Note: the PDK is modified. The flow below ran on IHP SG13G2 with a modified .lib file, in which the cells' delays, pin capacitances and power were randomly rescaled. The results are therefore not those of the original IHP SG13G2. The other PDK files (.lef, .gds, wire RC) are unchanged.

===== src/rtl/nmos_pmos_comparator_pkg.sv =====
// Shared types for the registered magnitude comparator: one-hot result struct and its constants.
package cmp_pkg;

  typedef struct packed {
    logic eq;
    logic lt;
    logic gt;
  } cmp_res_t;

  localparam cmp_res_t CMP_RES_RESET = '0;
  localparam cmp_res_t CMP_RES_EQ    = '{eq: 1'b1, lt: 1'b0, gt: 1'b0};

  function automatic logic is_one_hot(input cmp_res_t r);
    return (r == 3'b100) || (r == 3'b010) || (r == 3'b001);
  endfunction

endpackage


===== src/rtl/nmos_pmos_comparator_if.sv =====
// Operand/result bundle for nmos_pmos_comparator. Cascade inputs exist only when
// CMP_CASCADE_EN is defined.
interface nmos_pmos_comparator_if #(
  parameter int WIDTH = 4
);
  logic             in_valid;
  logic [WIDTH-1:0] a_i;
  logic [WIDTH-1:0] b_i;
`ifdef CMP_CASCADE_EN
  logic             casc_eq_i;
  logic             casc_lt_i;
  logic             casc_gt_i;
`endif
  logic             out_valid;
  logic             aeb_o;
  logic             ailb_o;
  logic             asgb_o;

`ifdef CMP_CASCADE_EN
  modport master (output in_valid, a_i, b_i, casc_eq_i, casc_lt_i, casc_gt_i,
                  input  out_valid, aeb_o, ailb_o, asgb_o);
  modport slave  (input  in_valid, a_i, b_i, casc_eq_i, casc_lt_i, casc_gt_i,
                  output out_valid, aeb_o, ailb_o, asgb_o);
`else
  modport master (output in_valid, a_i, b_i,
                  input  out_valid, aeb_o, ailb_o, asgb_o);
  modport slave  (input  in_valid, a_i, b_i,
                  output out_valid, aeb_o, ailb_o, asgb_o);
`endif
endinterface


===== src/rtl/nmos_pmos_comparator_bit_slice.sv =====
// Per-bit greater/less/equal generator, the logic equivalent of one column of the transistor cell.
module cmp_bit_slice (
  input  logic a,
  input  logic b,
  output logic gt,
  output logic lt,
  output logic eq
);
  assign gt = a & ~b;
  assign lt = ~a & b;
  assign eq = ~(gt | lt);
endmodule


===== src/rtl/nmos_pmos_comparator.sv =====
// Registered unsigned magnitude comparator with one-hot eq/lt/gt flags and 1-cycle latency.
// Optional 7485-style cascade inputs are enabled by defining CMP_CASCADE_EN.
module nmos_pmos_comparator
  import cmp_pkg::*;
#(
  parameter int WIDTH = 4
) (
  input logic                   clk,
  input logic                   rst_n,
  nmos_pmos_comparator_if.slave bus
);

  logic [WIDTH-1:0] gt_s;
  logic [WIDTH-1:0] lt_s;
  logic [WIDTH-1:0] eq_s;

  for (genvar i = 0; i < WIDTH; i++) begin : g_slice
    cmp_bit_slice u_slice (
      .a  (bus.a_i[i]),
      .b  (bus.b_i[i]),
      .gt (gt_s[i]),
      .lt (lt_s[i]),
      .eq (eq_s[i])
    );
  end

  // Stage p0: MSB-first priority chain and cascade merge
  logic     run_eq;
  logic     gt_any;
  logic     lt_any;
  logic     all_eq;
  cmp_res_t res_p0;

  always_comb begin
    run_eq = 1'b1;
    gt_any = 1'b0;
    lt_any = 1'b0;
    for (int i = WIDTH - 1; i >= 0; i--) begin
      gt_any = gt_any | (gt_s[i] & run_eq);
      lt_any = lt_any | (lt_s[i] & run_eq);
      run_eq = run_eq & eq_s[i];
    end
    all_eq = run_eq;
  end

`ifdef CMP_CASCADE_EN
  cmp_res_t casc;
  assign casc = '{eq: bus.casc_eq_i, lt: bus.casc_lt_i, gt: bus.casc_gt_i};
`endif

  always_comb begin
    res_p0 = CMP_RES_EQ;
    if (!all_eq) begin
      res_p0 = '{eq: 1'b0, lt: lt_any, gt: gt_any};
    end
`ifdef CMP_CASCADE_EN
    // Malformed cascade codes fall back to "equal" so the output stays one-hot.
    else if (is_one_hot(casc)) begin
      res_p0 = casc;
    end
`endif
  end

  // Stage p1: result and valid registers
  cmp_res_t res_p1;
  logic     vld_p1;

  always_ff @(posedge clk or negedge rst_n) begin
    if (!rst_n) begin
      res_p1 <= CMP_RES_RESET;
      vld_p1 <= 1'b0;
    end else begin
      vld_p1 <= bus.in_valid;
      if (bus.in_valid) begin
        res_p1 <= res_p0;
      end
    end
  end

  assign bus.out_valid = vld_p1;
  assign bus.aeb_o     = res_p1.eq;
  assign bus.ailb_o    = res_p1.lt;
  assign bus.asgb_o    = res_p1.gt;

endmodule


===== src/flat_wrapper.sv =====
// flat-port wrapper written by rule: the top's interface ports become plain ports
module nmos_pmos_comparator_flat import cmp_pkg::*;
#(
  parameter int WIDTH = 4
)
  (clk, rst_n, bus_in_valid, bus_a_i, bus_b_i, bus_out_valid, bus_aeb_o, bus_ailb_o, bus_asgb_o);
  nmos_pmos_comparator_if #(.WIDTH(WIDTH)) bus_i ();
  input logic clk;
  input logic rst_n;
  input wire logic [$bits(bus_i.in_valid)-1:0] bus_in_valid;
  input wire logic [$bits(bus_i.a_i)-1:0] bus_a_i;
  input wire logic [$bits(bus_i.b_i)-1:0] bus_b_i;
  output wire logic [$bits(bus_i.out_valid)-1:0] bus_out_valid;
  output wire logic [$bits(bus_i.aeb_o)-1:0] bus_aeb_o;
  output wire logic [$bits(bus_i.ailb_o)-1:0] bus_ailb_o;
  output wire logic [$bits(bus_i.asgb_o)-1:0] bus_asgb_o;
  assign bus_i.in_valid = bus_in_valid;
  assign bus_i.a_i = bus_a_i;
  assign bus_i.b_i = bus_b_i;
  assign bus_out_valid = bus_i.out_valid;
  assign bus_aeb_o = bus_i.aeb_o;
  assign bus_ailb_o = bus_i.ailb_o;
  assign bus_asgb_o = bus_i.asgb_o;
  nmos_pmos_comparator #(.WIDTH(WIDTH)) u_core (.clk(clk), .rst_n(rst_n), .bus(bus_i));
endmodule

===== config.mk =====
export PLATFORM = ihp-sg13g2
export DESIGN_NAME = nmos_pmos_comparator_flat
export DESIGN_NICKNAME = d
export VERILOG_FILES = /design/src/rtl/nmos_pmos_comparator_pkg.sv /design/src/rtl/nmos_pmos_comparator_if.sv /design/src/rtl/nmos_pmos_comparator_bit_slice.sv /design/src/rtl/nmos_pmos_comparator.sv /design/src/flat_wrapper.sv
export SDC_FILE = /design/constraint.sdc
export NUM_CORES = 1
export LEC_CHECK = 0
export ABC_AREA = 1
export BUFFER_PORTS_ARGS = -buffer_cell sg13g2_buf_1
export CAP_MARGIN = 20
export CORE_AREA = 20 20 83 86
export DETAILED_ROUTE_END_ITERATION = 12
export DIE_AREA = 0 0 103 106
export LIB_FILES = /design/modified/sg13g2_stdcell_typ_1p20V_25C.lib
export SLEW_MARGIN = 20
export SYNTH_ARGS = -nofsm -noshare
export SYNTH_HDL_FRONTEND = slang
export SYNTH_HIERARCHICAL = 1
export SYNTH_SLANG_ARGS = --single-unit

===== constraint.sdc =====
create_clock -name clk -period 0.9 [get_ports clk]
set_clock_uncertainty 0.2 [all_clocks]
set_input_delay 0.09 -clock clk [delete_from_list [all_inputs] [get_ports clk]]
set_output_delay 0.09 -clock clk [all_outputs]
set_load 0.02 [all_outputs]

===== ihp-sg13g2_excerpts/config.mk =====
# From ihp-sg13g2/config.mk (excerpt)
# A value set with ?= is a default, which the design's own settings replace.
export DONT_USE_CELLS += \
sg13g2_lgcp_1 \
sg13g2_sighold \
sg13g2_slgcp_1 \
sg13g2_dfrbp_2
export IO_PLACER_V ?= Metal2
export IO_PLACER_H ?= Metal3
export MIN_ROUTING_LAYER    ?= Metal2
export MAX_ROUTING_LAYER    ?= Metal5

===== ihp-sg13g2_excerpts/tech.lef =====
# From ihp-sg13g2/lef/sg13g2_tech.lef (excerpt)
LAYER Metal2
  TYPE ROUTING ;
  DIRECTION VERTICAL ;
  PITCH 0.48 ;
  WIDTH 0.20 ;
END Metal2
LAYER Metal3
  TYPE ROUTING ;
  DIRECTION HORIZONTAL ;
  PITCH 0.42 ;
  WIDTH 0.20 ;
END Metal3
LAYER Metal4
  TYPE ROUTING ;
  DIRECTION VERTICAL ;
  PITCH 0.48 ;
  WIDTH 0.20 ;
END Metal4
LAYER Metal5
  TYPE ROUTING ;
  DIRECTION HORIZONTAL ;
  PITCH 0.42 ;
  WIDTH 0.20 ;
END Metal5
# From ihp-sg13g2/lef/sg13g2_stdcell.lef (excerpt)
SITE CoreSite
  CLASS CORE ;
  SIZE 0.48 BY 3.78 ;
END CoreSite

===== ihp-sg13g2_excerpts/setRC.tcl =====
# From ihp-sg13g2/setRC.tcl (excerpt)
# Resistance in kohm and capacitance in pF, per um of wire. Final timing uses extracted values instead.
set_layer_rc -layer Metal2 -resistance 2.53519E-03 -capacitance 1.69121E-04
set_layer_rc -layer Metal3 -resistance 1.54329E-03 -capacitance 1.82832E-04
set_layer_rc -layer Metal4 -resistance 6.31424E-04 -capacitance 1.66454E-04
set_layer_rc -layer Metal5 -resistance 6.84051E-04 -capacitance 8.57431E-05
set_wire_rc -signal -resistance 2.07259E-03 -capacitance 1.73072E-04
set_wire_rc -clock -resistance 2.48603E-03 -capacitance 1.44812E-04

===== ihp-sg13g2_excerpts/modified/cells.lib =====
/* Modified .lib (not the original IHP SG13G2 values) */
/* Excerpt of the modified library that the flow read. It holds, for a selection of cell families,
   the type with the most total area after synthesis of the first run. It also covers part of the
   worst setup path after synthesis of the first run. Some of that path's arcs have their delay
   table, with only the index points near the path's slews and loads. Further tables are examples,
   with their first few index points only. Everything else is left out. */
/* /design/modified/sg13g2_stdcell_typ_1p20V_25C.lib (modified) */
library (sg13g2_stdcell_typ_1p20V_25C) {
  delay_model : table_lookup;
  capacitive_load_unit (1,pf);
  leakage_power_unit : "1pW";
  time_unit : "1ns";
  voltage_unit : "1V";
  input_threshold_pct_fall : 50;
  input_threshold_pct_rise : 50;
  nom_voltage : 1.2;
  output_threshold_pct_fall : 50;
  output_threshold_pct_rise : 50;
  slew_lower_threshold_pct_fall : 20;
  slew_lower_threshold_pct_rise : 20;
  slew_upper_threshold_pct_fall : 80;
  slew_upper_threshold_pct_rise : 80;
  power_lut_template (POWER_7x7ds1) {
    variable_1 : input_transition_time;
    variable_2 : total_output_net_capacitance;
  }
  lu_table_template (TIMING_DELAY_7x7ds1) {
    variable_1 : input_net_transition;
    variable_2 : total_output_net_capacitance;
  }
  power_lut_template (passive_POWER_7x1ds1) {
    variable_1 : input_transition_time;
  }
  cell (sg13g2_dfrbpq_1) {
    area : 48.9888;
    cell_leakage_power : 336.941;
    pin (Q) {
      direction : "output";
      function : "IQ";
      timing () {
        related_pin : "CLK";
        timing_sense : non_unate;
        timing_type : rising_edge;
        cell_rise (TIMING_DELAY_7x7ds1) {
          index_1 ("0.0186, 0.0966, 0.174");
          index_2 ("0.001, 0.0234, 0.039");
          values ( \
            "0.137555, 0.194969, 0.233087", \
            "0.170617, 0.228538, 0.266758", \
            "0.193206, 0.25102, 0.28923" \
          );
        }
      }
    }
    pin (CLK) {
      direction : "input";
      capacitance : 0.00279738;
      internal_power () {
        rise_power (passive_POWER_7x1ds1) {
          index_1 ("0.0186, 0.0966, 0.174");
          values ( \
            "0.00927931, 0.00895482, 0.008977" \
          );
        }
      }
    }
    pin (D) {
      direction : "input";
      capacitance : 0.00143382;
    }
    pin (RESET_B) {
      direction : "input";
      capacitance : 0.00513753;
    }
    ff (IQ,IQN) {
      clear : "RESET_B'";
      clocked_on : "CLK";
      next_state : "D";
    }
  }
  cell (sg13g2_inv_4) {
    area : 10.8864;
    cell_leakage_power : 277.079;
    pin (Y) {
      direction : "output";
      function : "!(A)";
      timing () {
        related_pin : "A";
        timing_sense : negative_unate;
        timing_type : combinational;
        cell_fall (TIMING_DELAY_7x7ds1) {
          index_1 ("0.0186, 0.0966");
          index_2 ("0.001, 0.0936");
          values ( \
            "0.0144755, 0.0641817", \
            "0.0284625, 0.104733" \
          );
        }
      }
      internal_power () {
        related_pin : "A";
        rise_power (POWER_7x7ds1) {
          index_1 ("0.0186, 0.0966, 0.174");
          index_2 ("0.001, 0.0936");
          values ( \
            "0.00254058, 0.00371544", \
            "0.00271872, 0.00309693", \
            "0.0031705, 0.00300153" \
          );
        }
      }
    }
    pin (A) {
      direction : "input";
      capacitance : 0.0120066;
    }
  }
  cell (sg13g2_nand2_1) {
    area : 7.2576;
    cell_leakage_power : 43.8726;
    pin (Y) {
      direction : "output";
      function : "!(A*B)";
      timing () {
        related_pin : "A";
        timing_sense : negative_unate;
        timing_type : combinational;
        cell_rise (TIMING_DELAY_7x7ds1) {
          index_1 ("0.0186, 0.0966");
          index_2 ("0.001, 0.0234");
          values ( \
            "0.020219, 0.0773057", \
            "0.038898, 0.115267" \
          );
        }
      }
      internal_power () {
        related_pin : "B";
        rise_power (POWER_7x7ds1) {
          index_1 ("0.0186, 0.0966");
          index_2 ("0.001, 0.0234, 0.039");
          values ( \
            "0.000997438, 0.00107288, 0.00106026", \
            "0.000919433, 0.00100327, 0.00100593" \
          );
        }
      }
    }
    pin (A) {
      direction : "input";
      capacitance : 0.00352083;
    }
    pin (B) {
      direction : "input";
      capacitance : 0.00363331;
    }
  }
  cell (sg13g2_nand2_2) {
    area : 10.8864;
    pin (Y) {
      direction : "output";
      function : "!(A*B)";
      timing () {
        related_pin : "B";
        timing_sense : negative_unate;
        timing_type : combinational;
        cell_rise (TIMING_DELAY_7x7ds1) {
          index_1 ("0.0186, 0.0966");
          index_2 ("0.001, 0.0468");
          values ( \
            "0.0219053, 0.080389", \
            "0.0434077, 0.118819" \
          );
        }
      }
    }
    pin (A) {
      direction : "input";
      capacitance : 0.00682178;
    }
    pin (B) {
      direction : "input";
      capacitance : 0.00697002;
    }
  }
  cell (sg13g2_nand2b_2) {
    area : 14.5152;
    pin (Y) {
      direction : "output";
      function : "!(!A_N*B)";
      timing () {
        related_pin : "B";
        timing_sense : negative_unate;
        timing_type : combinational;
        cell_fall (TIMING_DELAY_7x7ds1) {
          index_1 ("0.0186, 0.0966, 0.174");
          index_2 ("0.001, 0.0468, 0.078");
          values ( \
            "0.0244719, 0.114895, 0.174278", \
            "0.0432081, 0.151635, 0.211687", \
            "0.0536166, 0.183567, 0.247277" \
          );
        }
      }
    }
    pin (A_N) {
      direction : "input";
      capacitance : 0.00268361;
    }
    pin (B) {
      direction : "input";
      capacitance : 0.00685111;
    }
  }
  cell (sg13g2_nor2_1) {
    area : 7.2576;
    cell_leakage_power : 100.337;
    pin (Y) {
      direction : "output";
      function : "!(A+B)";
      timing () {
        related_pin : "A";
        timing_sense : negative_unate;
        timing_type : combinational;
        cell_rise (TIMING_DELAY_7x7ds1) {
          index_1 ("0.0186, 0.0966");
          index_2 ("0.001, 0.0234");
          values ( \
            "0.0453037, 0.18675", \
            "0.0708594, 0.220363" \
          );
        }
      }
    }
    pin (A) {
      direction : "input";
      capacitance : 0.00422655;
    }
    pin (B) {
      direction : "input";
      capacitance : 0.00405749;
    }
  }
}

# results with the modified .lib
Yosys cells after proc, flatten, opt, wreduce, memory -nomap -nowiden
Cells that the tools add are included.
{"block": "op_classes", "n_mux": 1, "bitwise": 39}
{"cell": "AND 1 bit", "count": 17}
{"cell": "NOT 1 bit", "count": 12}
{"cell": "bitwise OR 1 bit", "count": 10}
{"cell": "two-way mux 3 bit", "count": 1}
{"block": "word_totals", "reg_bits": 4, "in_bits": 11, "out_inout_bits": 4, "elab_cells": 44}

Longest topological paths before layout
Gate-level depths: netlist of the first run.
{"block": "depth", "ltp_word": 9, "mapped_depth": 9, "depth_no_buf": 9}

Hierarchy
Netlist of the first run, hierarchy kept.
{"module": "nmos_pmos_comparator", "instances": 1, "cells_each": 30, "area_per_inst_um2": 415.5, "seq_area_each_um2": 196.0}
{"module": "cmp_bit_slice", "instances": 4, "cells_each": 9, "area_per_inst_um2": 72.6, "seq_area_each_um2": 0.0}

Worst setup path after synthesis of the first run
OpenSTA, ideal clock, no wires.
{"block": "synth_timing", "path_kind": "in2reg", "start": "input bus_b_i[3]", "end": "register u_core.res_p1 (netlist bit u_core/bus.ailb_o)", "setup_time_ns": 0.104, "t_arrival_ns": 0.528, "required_ns": 0.596, "slack_ns": 0.069, "stages": 9, "n_path_buf": 0, "cell_sequence": "inv_4 > nand2_2 > nand2_1 > nand2_2 > nand2b_2 > nor2_1 > nand2_1 > nand2_1 > nand2_1"}
{"block": "synth_between", "elab_chain_len": 9, "elab_cells_between_ends": 15, "cone_classes": "mux (1); bitwise (14)"}
{"item": "start, declared", "line_no": "flat_wrapper.sv:12", "text": "input wire logic [$bits(bus_i.b_i)-1:0] bus_b_i;"}
{"item": "NOT 1 bit", "line_no": "nmos_pmos_comparator_bit_slice.sv:9", "text": "assign gt = a & ~b;"}
{"item": "AND 1 bit", "line_no": "nmos_pmos_comparator_bit_slice.sv:9"}
{"item": "bitwise OR 1 bit *", "line_no": "nmos_pmos_comparator_bit_slice.sv:11", "text": "assign eq = ~(gt | lt);"}
{"item": "NOT 1 bit *", "line_no": "nmos_pmos_comparator_bit_slice.sv:11"}
{"item": "net u_core.eq_s[3]", "line_no": "nmos_pmos_comparator.sv:15", "text": "logic [WIDTH-1:0] eq_s;"}
{"item": "AND 1 bit, on equally long branches", "line_no": "nmos_pmos_comparator.sv:40, nmos_pmos_comparator.sv:41"}
{"item": "bitwise OR 1 bit, or another cell as far along", "line_no": "nmos_pmos_comparator.sv:40", "text": "lt_any = lt_any | (lt_s[i] & run_eq);"}
{"item": "bitwise OR 1 bit or AND 1 bit (tied branches)", "line_no": "nmos_pmos_comparator.sv:40"}
{"item": "bitwise OR 1 bit", "line_no": "nmos_pmos_comparator.sv:40"}
{"item": "two-way mux 3 bit *", "line_no": "nmos_pmos_comparator.sv:53", "text": "if (!all_eq) begin"}
{"item": "end signal, assigned", "line_no": "nmos_pmos_comparator.sv:75", "text": "res_p1 <= res_p0;"}
{"item": "end, declared", "line_no": "nmos_pmos_comparator.sv:65", "text": "cmp_res_t res_p1;"}
The timed path passes the listed nets; every way through them passes the cells marked *.
A chain may end at the register's enable or synchronous reset.

Worst setup path in the final report of the first run
{"block": "layout_timing", "start": "register u_core.res_p1 (netlist bit u_core/bus.ailb_o)", "end": "output bus_ailb_o"}
{"item": "end, declared", "line_no": "flat_wrapper.sv:15", "text": "output wire logic [$bits(bus_i.ailb_o)-1:0] bus_ailb_o;"}
No word-level cell between the ends.

Cells and area after synthesis of the first run, for the excerpt's cell types
{"lib_cell": "dfrbpq_1", "count": 4, "area_um2": 196.0}
{"lib_cell": "nand2_1", "count": 25, "area_um2": 181.4}
{"lib_cell": "inv_4", "count": 8, "area_um2": 87.1}
{"lib_cell": "nand2_2", "count": 6, "area_um2": 65.3}
{"lib_cell": "nand2b_2", "count": 2, "area_um2": 29.0}
{"lib_cell": "nor2_1", "count": 4, "area_um2": 29.0}
{"lib_cell": "types not in the excerpt (4)", "count": 17, "area_um2": 117.9}
{"lib_cell": "total", "count": 66, "area_um2": 705.8}

Slew, load and delay along the worst setup path after synthesis of the first run
OpenSTA, ideal clock, no wires.
{"block": "synth_path_start", "path_kind": "in2reg", "input_arrival_ns": 0.0900}
{"lib_cell": "inv_4", "arc": "A -> Y", "edges": "rise -> fall", "input_transition_ns": 0.0000, "load_pF": 0.0102, "arc_delay_ns": 0.0154, "t_out_ns": 0.1054}
{"lib_cell": "nand2_2", "arc": "B -> Y", "edges": "fall -> rise", "input_transition_ns": 0.0099, "load_pF": 0.0036, "arc_delay_ns": 0.0227, "t_out_ns": 0.1281}
{"lib_cell": "nand2_1", "arc": "A -> Y", "edges": "rise -> fall", "input_transition_ns": 0.0168, "load_pF": 0.0308, "arc_delay_ns": 0.1364, "t_out_ns": 0.2645}
{"lib_cell": "nand2_2", "arc": "A -> Y", "edges": "fall -> rise", "input_transition_ns": 0.1603, "load_pF": 0.0070, "arc_delay_ns": 0.0541, "t_out_ns": 0.3185}
{"lib_cell": "nand2b_2", "arc": "B -> Y", "edges": "rise -> fall", "input_transition_ns": 0.0442, "load_pF": 0.0043, "arc_delay_ns": 0.0375, "t_out_ns": 0.3560}
{"lib_cell": "nor2_1", "arc": "A -> Y", "edges": "fall -> rise", "input_transition_ns": 0.0274, "load_pF": 0.0036, "arc_delay_ns": 0.0645, "t_out_ns": 0.4205}
{"lib_cell": "nand2_1", "arc": "A -> Y", "edges": "rise -> fall", "input_transition_ns": 0.0527, "load_pF": 0.0035, "arc_delay_ns": 0.0457, "t_out_ns": 0.4662}
{"lib_cell": "nand2_1", "arc": "A -> Y", "edges": "fall -> rise", "input_transition_ns": 0.0344, "load_pF": 0.0036, "arc_delay_ns": 0.0310, "t_out_ns": 0.4972}
{"lib_cell": "nand2_1", "arc": "A -> Y", "edges": "rise -> fall", "input_transition_ns": 0.0257, "load_pF": 0.0014, "arc_delay_ns": 0.0304, "t_out_ns": 0.5276}
{"block": "synth_capture", "t_arrival_ns": 0.5276, "required_ns": 0.5963, "slack_ns": 0.0687}

# results with the modified .lib
==> flow_metrics.tcl, run 1 <==
set metrics [dict create \
    critPathMaxStageDelay_ns 0.18 \
    antenna_left 0 \
    firstDrtPassIters 2 \
    finalPower_uw 388 \
    cts.clk_slew.worst_paths_ns 0.04 \
    p_per_area_nw_per_um2 455 \
    violations "hold timing" \
    crit_family "buffers and inverters" \
    area_growth_pct 20.8 \
    num-nets-final 98 \
    end_kind "primary output" \
    num_vias 348 \
    hold_path.class "in -> reg" \
    place_congestion 0.488 \
    grt_pass1_vias 357 \
    ys_types 10 \
    slowest_stage "buf_1" \
    vdd_drop_max_uv 2350 \
    syn_area_um2 706 \
    cts_tree "built" \
    cts_buffers 3 \
    ys_ff_latch 4 \
    finalMaxSlewViolations 0 \
    crit_fanout 2 \
    cts_root_buf "buf_2" \
    ioPinCount 15 \
    syn_inst 66 \
    final_cell_mix "nand2_1, buf_1, inv_1" \
    drt_iter0_drc 3 \
    cts.sinks 4 \
    final_layout_size_suffix_gt1_share_pct 24.7 \
    cp-start-kind "flip-flop" \
    fmax_ghz 1.19 \
    nWellTaps 0 \
    rsz0062_at_grt "no" \
    hold_slack_ns -0.153 \
    ys_seq_area_share_pct 27.8 \
    fin_setup_tns_ns 0 \
    fillers 277 \
    outcome "finished with violations" \
    path_cells "buf_1" \
    hold_violations 8 \
    worst_pin_slew_ns 0.162 \
    critical_path_class "reg -> out" \
    avgSynthCellArea_um2 10.7 \
    max_cap_viol_count 0 \
    grt_pass1_wl_um 2090 \
    row_count 16 \
    drv_fanout 0 \
    clk_latency_ns 0.20 \
    cp_num_buf_inv 1 \
    wl_um 1260 \
    clock_path_buffers 2 \
    n_antenna_cell 0 \
    avgRoutedWirePerCell_um 14.8 \
    die_area_um2 10900 \
    layout_commonest_cell "nand2_1" \
    period_minus_slack_ns 0.842 \
    core_um2 3770 \
    drc_errors 0 \
    cp.required_ns 0.61 \
    start_util_pct 18.7 \
    arrival_ns 0.55 \
    setup_viol 0 \
    syn_nets 77 \
    die_x_um 103 \
    fin_crit_sh_pct 93.5 \
    grt_overflow 0 \
    viasPerCell 4.09 \
    grt_antenna_before_repair 0 \
    cts_max_level 1 \
    hpwl_um 1130 \
    post-cts-setup-buffer-count 0 \
    io_buffers 14 \
    grt_usage_pct 1.81 \
    die_h_um 106 \
    ys_warn_count 8 \
    grt_max_degree 8 \
    max-slew-margin-rel_pct 93.5 \
    p_leak_nw 162 \
]
## registers in the layout (all words and copies together) (netlist names)
name	flops
u_core/bus.out_valid	1
u_core/bus.ailb_o	1
u_core/bus.asgb_o	1
u_core/bus.aeb_o	1
## path summary, 6_finish.rpt
| kind | from | endpoint | slack, ns | depth (start not counted) |
|---|---|---|---|---|
| hold reg to reg | u_core/bus.asgb_o | u_core/bus.asgb_o | 0.06 | 2 |
| hold / removal | bus_in_valid | u_core/bus.out_valid | -0.15 | 1 |
| setup reg to reg | u_core/bus.aeb_o | u_core/bus.aeb_o | 0.33 | 2 |
| min in group asynchronous | rst_n | u_core/bus.aeb_o | -0.03 | 1 |
| setup / recovery | u_core/bus.ailb_o | bus_ailb_o | 0.06 | 1 |
| max in group asynchronous | rst_n | u_core/bus.ailb_o | 0.50 | 1 |
## routing by layer
metal   up-vias  track usage, %  wire, um
Metal1      230               -         -
Metal2      118            5.29       784
Metal3        0            2.40       477
Metal4        0               0         0
Metal5        -               0         0
## metrics by stage
stage               util, %  setup WS, ns  cells  instance area, um^2
floorplan                 -        0.0687     66                  706
global placement       21.8        -0.160     82                  822
detailed placement     21.8        -0.185     82                  822
CTS                    22.5        0.0309     85                  849
global route           22.6       0.00736     85                  853
finish                 22.6        0.0583     85                  853
## Yosys cell counts
| cell type | instances | area share [%] |
|---|---|---|
| dfrbpq_1 | 4 | 28 |
| inv_1 | 11 | 8.5 |
| inv_2 | 1 | 1.0 |
| inv_4 | 8 | 12 |
| nand2_1 | 25 | 26 |
| nand2_2 | 6 | 9.3 |
| nand2b_2 | 2 | 4.1 |
| nand3_1 | 2 | 2.6 |
| nand4_1 | 3 | 4.6 |
| nor2_1 | 4 | 4.1 |
## timing repair
item | CTS | global route
setup endpoints to repair | 0 | 2
hold endpoints to repair | 8 | 8
gates resized for setup | 0 | 1
## cells by family (layout without fill, tap and decap cells)
| group | count (synthesis) | in the layout | synth area share [%] |
|---|---|---|---|
| buffers and inverters | 20 | 39 | 21.9 |
| DFF | 4 | 4 | 27.8 |
| and+or+nand+nor | 42 | 42 | 50.4 |
## power by group
| part | internal [mW] | switching (mW) |
|---|---|---|
| clock network | 0.0311 | 0.0447 |
| registers | 0.215 | 0.00480 |
| logic | 0.0200 | 0.0719 |
| total | 0.266 | 0.121 |
## area by class of cell
class | instances | area [um^2] | share of cell area, %
Clock buffer | 3 | 27.2 | 3.19
Inverter | 20 | 154 | 18.1
Multi-Input combinational cell | 42 | 359 | 42.1
Sequential cell | 4 | 196 | 23.0
Timing Repair Buffer | 16 | 116 | 13.6
Note: power is estimated with default switching activity, not from simulation.
==> run 2, diff against run 1 <==
Settings changed: CTS_BUF_LIST from default to sg13g2_buf_8.
Clock period 0.9 ns to 0.8 ns, I/O delays scaled along.
# results with the modified .lib
==> run 2 against run 1 <==
Effect of this change:
- the flow still finishes with violations (hold timing)
- wire length is 2.5% higher
- count of clock-buffer cells in the layout stayed put
- worst hold slack better by 0.023 ns
- critical path type unchanged
- highest routed layer is now Metal4
==> flow_metrics.tcl, run 2 (synthesis results as in run 1) <==
set metrics [dict create \
    start_util_pct 18.7 \
    p_leak_nw 157 \
    antenna_left 0 \
    grt_overflow 0 \
    regArea_um2 196 \
    final_layout_size_suffix_gt1_share_pct 39.8 \
    hold_start "bus_in_valid" \
    place_congestion 0.490 \
    clock_path_buffers 2 \
    crit_family "buffers and inverters" \
    cp-start-kind "flip-flop" \
    crit_fanout 1 \
    hold_slack_ns -0.130 \
    grt_antenna_before_repair 0 \
    grt_usage_pct 1.93 \
    hold_violations 8 \
    sequentialPowerShare_pct 43.9 \
    cts_root_buf "buf_8" \
    drc_errors 0 \
    slowest_stage "buf_1" \
    final_cell_mix "nand2_1, inv_1, nand2_2, inv_4, buf_8" \
    finalMaxSlewViolations 0 \
    rsz0062_at_grt "no" \
    max-slew-margin-rel_pct 94.0 \
    startpoint "u_core/bus.out_valid" \
    num_vias 378 \
    avgRoutedWirePerCell_um 15.6 \
    p_sw_share_pct 28.3 \
    setup_viol 0 \
    cts.clk_slew.worst_paths_ns 0.03 \
    fin_crit_sh_pct 95.0 \
    row_count 16 \
    clk_latency_ns 0.17 \
    fillers 283 \
    critical_path_class "reg -> out" \
    fin_area_um2 958 \
    nWellTaps 0 \
    die_x_um 103 \
    viasPerCell 4.55 \
    critPathMaxStageDelay_ns 0.16 \
    grt_max_degree 8 \
    hold_path.class "in -> reg" \
    cp.required_ns 0.52 \
    layout_commonest_cell "nand2_1" \
    worst_pin_slew_ns 0.150 \
    vdd_drop_max_uv 1210 \
    path_cells "buf_1" \
    grt_pass1_wl_um 2270 \
    outcome "finished with violations" \
    cts_tree "built" \
    die_h_um 106 \
    cts_buffers 3 \
    violations "hold timing" \
    cp_num_buf_inv 1 \
    ioPinCount 15 \
    core_um2 3770 \
    grt_pass1_vias 410 \
    max_cap_viol_count 0 \
    intPower_uw 406 \
    p_per_area_nw_per_um2 591 \
    rr_startpoint "u_core/bus.aeb_o" \
    num-nets-final 96 \
    area_growth_pct 35.7 \
    io_buffers 14 \
    p_sw_uw 160 \
    wl_um 1290 \
    cts_max_level 1 \
    hpwl_um 1150 \
    power.share.combinational_pct 20.1 \
    fmax_ghz 1.32 \
    drt_iter0_drc 9 \
    period_minus_slack_ns 0.760 \
    end_kind "primary output" \
    n_antenna_cell 0 \
    die_area_um2 10900 \
    arrival_ns 0.48 \
    clockPowerShare_pct 36.0 \
    drv_fanout 0 \
    firstDrtPassIters 4 \
    multi_input_area_um2 370 \
    cts.sinks 4 \
    post-cts-setup-buffer-count 0 \
    post_dp_cell_area_um2 811 \
]
## run 2: changes by cell type in the layout (fill, tap and decap cells not counted), sizes merged
cell / before / now
buf: 19 / 17
## run 2: routing by layer
metal	wire length, um	part of all wire [%]	global-route usage, %	vias up
Metal1	-	-	-	226
Metal2	771	60	5.52	150
Metal3	520	40	2.63	2
Metal4	2	0.15	0	0
Metal5	0	0	0	-
## run 2: layout make-up
type	count	share of cell area, %
multi-input combinational	42	38.6
sequential	4	20.5
inverter	20	16.1
timing repair buffer	14	17.4
clock buffer	3	7.39
## run 2: power by group through the flow
stage	Sequential [mW]	Combinational [mW]	Clock (mW)
after floorplan	0.261	0.0522	0
after global placement	0.250	0.0999	0
after detailed placement	0.250	0.104	0
after CTS	0.249	0.107	0.208
after global routing	0.250	0.131	0.217
final	0.248	0.114	0.204
## run 2: worst paths after layout
path	slack [ns]	to	depth (start not counted)
max	0.04	bus_out_valid	1
min	-0.13	u_core/bus.out_valid	1
max reg2reg	0.23	u_core/bus.aeb_o	2
min reg2reg	0.06	u_core/bus.ailb_o	2
max in group asynchronous	0.40	u_core/bus.out_valid	1
min in group asynchronous	-0.01	u_core/bus.ailb_o	1
## run 2: stage by stage
stage	instances	utilization (%)	worst slack [ns]	total power, mW	setup TNS (ns)
2_1_floorplan	66	-	0.0399	0.313	0
3_3_place_gp	80	21.5	-0.197	0.350	-0.552
3_5_place_dp	80	21.5	-0.218	0.354	-0.597
4_1_cts	83	23.8	0.0179	0.564	0
5_1_grt	83	25.4	0.00595	0.598	0
6_report	83	25.4	0.0397	0.566	0
## run 2: repair_timing
action	in CTS	in global routing
resized for setup	7	9
pin swaps	0	4
hold endpoints to repair	8	1
setup endpoints to repair	5	3
==> run 3, diff against run 2 <==
Settings changed: SETUP_SLACK_MARGIN from default to 0.05.
# results with the modified .lib
==> run 3 against run 2 <==
Effect of this change:
- the run still ends with hold timing unresolved
- clock power about the same
- sequential power increased by 3%
- register-to-register slack got worse by 0.02 ns
- combinational power increased by 18%
- worst setup slack improved by 0.010 ns
- worst hold slack about the same
- final cell count unchanged
- global-route usage about the same
- largest power group unchanged
- highest routed layer unchanged
==> flow_metrics.tcl, run 3 (synthesis results as in run 1) <==
set metrics [dict create \
    outcome "finished with violations" \
    violations "hold timing" \
    post_dp_cell_area_um2 822 \
    fmax_ghz 1.33 \
    cts_buffers 3 \
    dr_wl_metal3_um 544 \
    cts.clk_slew.worst_paths_ns 0.03 \
    firstDrtPassIters 4 \
    crit_family "flip-flops" \
    n_antenna_cell 0 \
    slowest_stage "dfrbpq_1" \
    worst_pin_slew_ns 0.146 \
    avgRoutedWirePerCell_um 16.2 \
    die_x_um 103 \
    hold_slack_ns -0.130 \
    grt_max_degree 8 \
    fin_crit_sh_pct 93.7 \
    clock_path_buffers 2 \
    cp.required_ns 0.52 \
    setup_viol 0 \
    max-slew-margin-rel_pct 94.2 \
    grt_antenna_before_repair 0 \
    dp.cells 80 \
    cp-start-kind "flip-flop" \
    cts_max_level 1 \
    end_kind "primary output" \
    die_area_um2 10900 \
    critPathMaxStageDelay_ns 0.18 \
    cts.sinks 4 \
    hpwl_um 1150 \
    ioPinCount 15 \
    grt_pass1_wl_um 2200 \
    finalPower_uw 590 \
    post-cts-setup-buffer-count 0 \
    drv_fanout 0 \
    wl_um 1340 \
    fin_area_um2 1080 \
    final_layout_size_suffix_gt1_share_pct 50.6 \
    start_util_pct 18.7 \
    period_minus_slack_ns 0.750 \
    cts_root_buf "buf_8" \
    dr_wl_metal4_um 21 \
    hold_path.class "in -> reg" \
    drc_errors 0 \
    die_h_um 106 \
    final.setup.worst_slack_ns 0.0502 \
    finalMaxSlewViolations 0 \
    p_per_area_nw_per_um2 548 \
    antenna_left 0 \
    viasPerCell 4.57 \
    num-nets-final 96 \
    cts_tree "built" \
    wl_metal2_um 777 \
    grt_usage_pct 1.90 \
    p_leak_nw 153 \
    grt_pass1_vias 397 \
    max_cap_viol_count 0 \
    num_vias 379 \
    crit_fanout 2 \
    area_growth_pct 52.4 \
    core_um2 3770 \
    final_cell_mix "nand2_1, nand2_2, inv_1" \
    place_ws_ns -0.195 \
    arrival_ns 0.47 \
    hold_violations 8 \
    rsz0062_at_grt "yes" \
    row_count 16 \
    vdd_drop_max_uv 468 \
    regToRegSetupSlack_ns 0.21 \
    layout_commonest_cell "nand2_1" \
    cp_num_buf_inv 1 \
    grt_overflow 0 \
    nWellTaps 0 \
    critical_path_class "reg -> out" \
    drt_iter0_drc 9 \
    path_cells "buf_8" \
    io_buffers 14 \
    final_cells 83 \
    place_congestion 0.495 \
    clk_latency_ns 0.17 \
    top_layer_used "Metal4" \
]
==> run 3: final cells by class <==
type / count / area [um^2]
clock buffer: 3 / 70.8
sequential: 4 / 200
inverter: 20 / 161
fill: 280 / 2700
timing repair buffer: 14 / 259
multi-input combinational: 42 / 385
==> run 3: repair_timing <==
| action | in CTS | in global routing |
|---|---|---|
| hold endpoints to repair | 8 | 5 |
| gates resized for setup | 17 | 11 |
| setup endpoints to repair | 7 | 4 |
| pin swaps | 1 | 7 |
==> run 3: routing by layer <==
| metal | GRT usage (%) | vias up |
|---|---|---|
| Metal4 | 0 | 0 |
| Metal5 | 0 | - |
| Metal1 | - | 227 |
| Metal3 | 2.73 | 4 |
| Metal2 | 5.24 | 148 |
==> run 3: per-stage QoR <==
step,setup TNS (ns),util (%)
2_1_floorplan,0,-
3_3_place_gp,-0.457,21.8
3_5_place_dp,-0.563,21.8
4_1_cts,0,26.2
5_1_grt,0,28.5
6_report,0,28.5
==> run 3: report_power, final <==
part	internal [mW]	switching [mW]
logic	0.0473	0.0874
registers	0.246	0.00910
clock network	0.131	0.0691
==> run 3: final timing paths <==
kind / startpoint / endpoint / cells after the start
max in group asynchronous: rst_n / u_core/bus.asgb_o / 1
setup reg to reg: u_core/bus.aeb_o / u_core/bus.aeb_o / 2
hold / removal: bus_in_valid / u_core/bus.out_valid / 1
setup / recovery: u_core/bus.asgb_o / bus_asgb_o / 1
min in group asynchronous: rst_n / u_core/bus.aeb_o / 1
hold reg to reg: u_core/bus.ailb_o / u_core/bus.ailb_o / 2
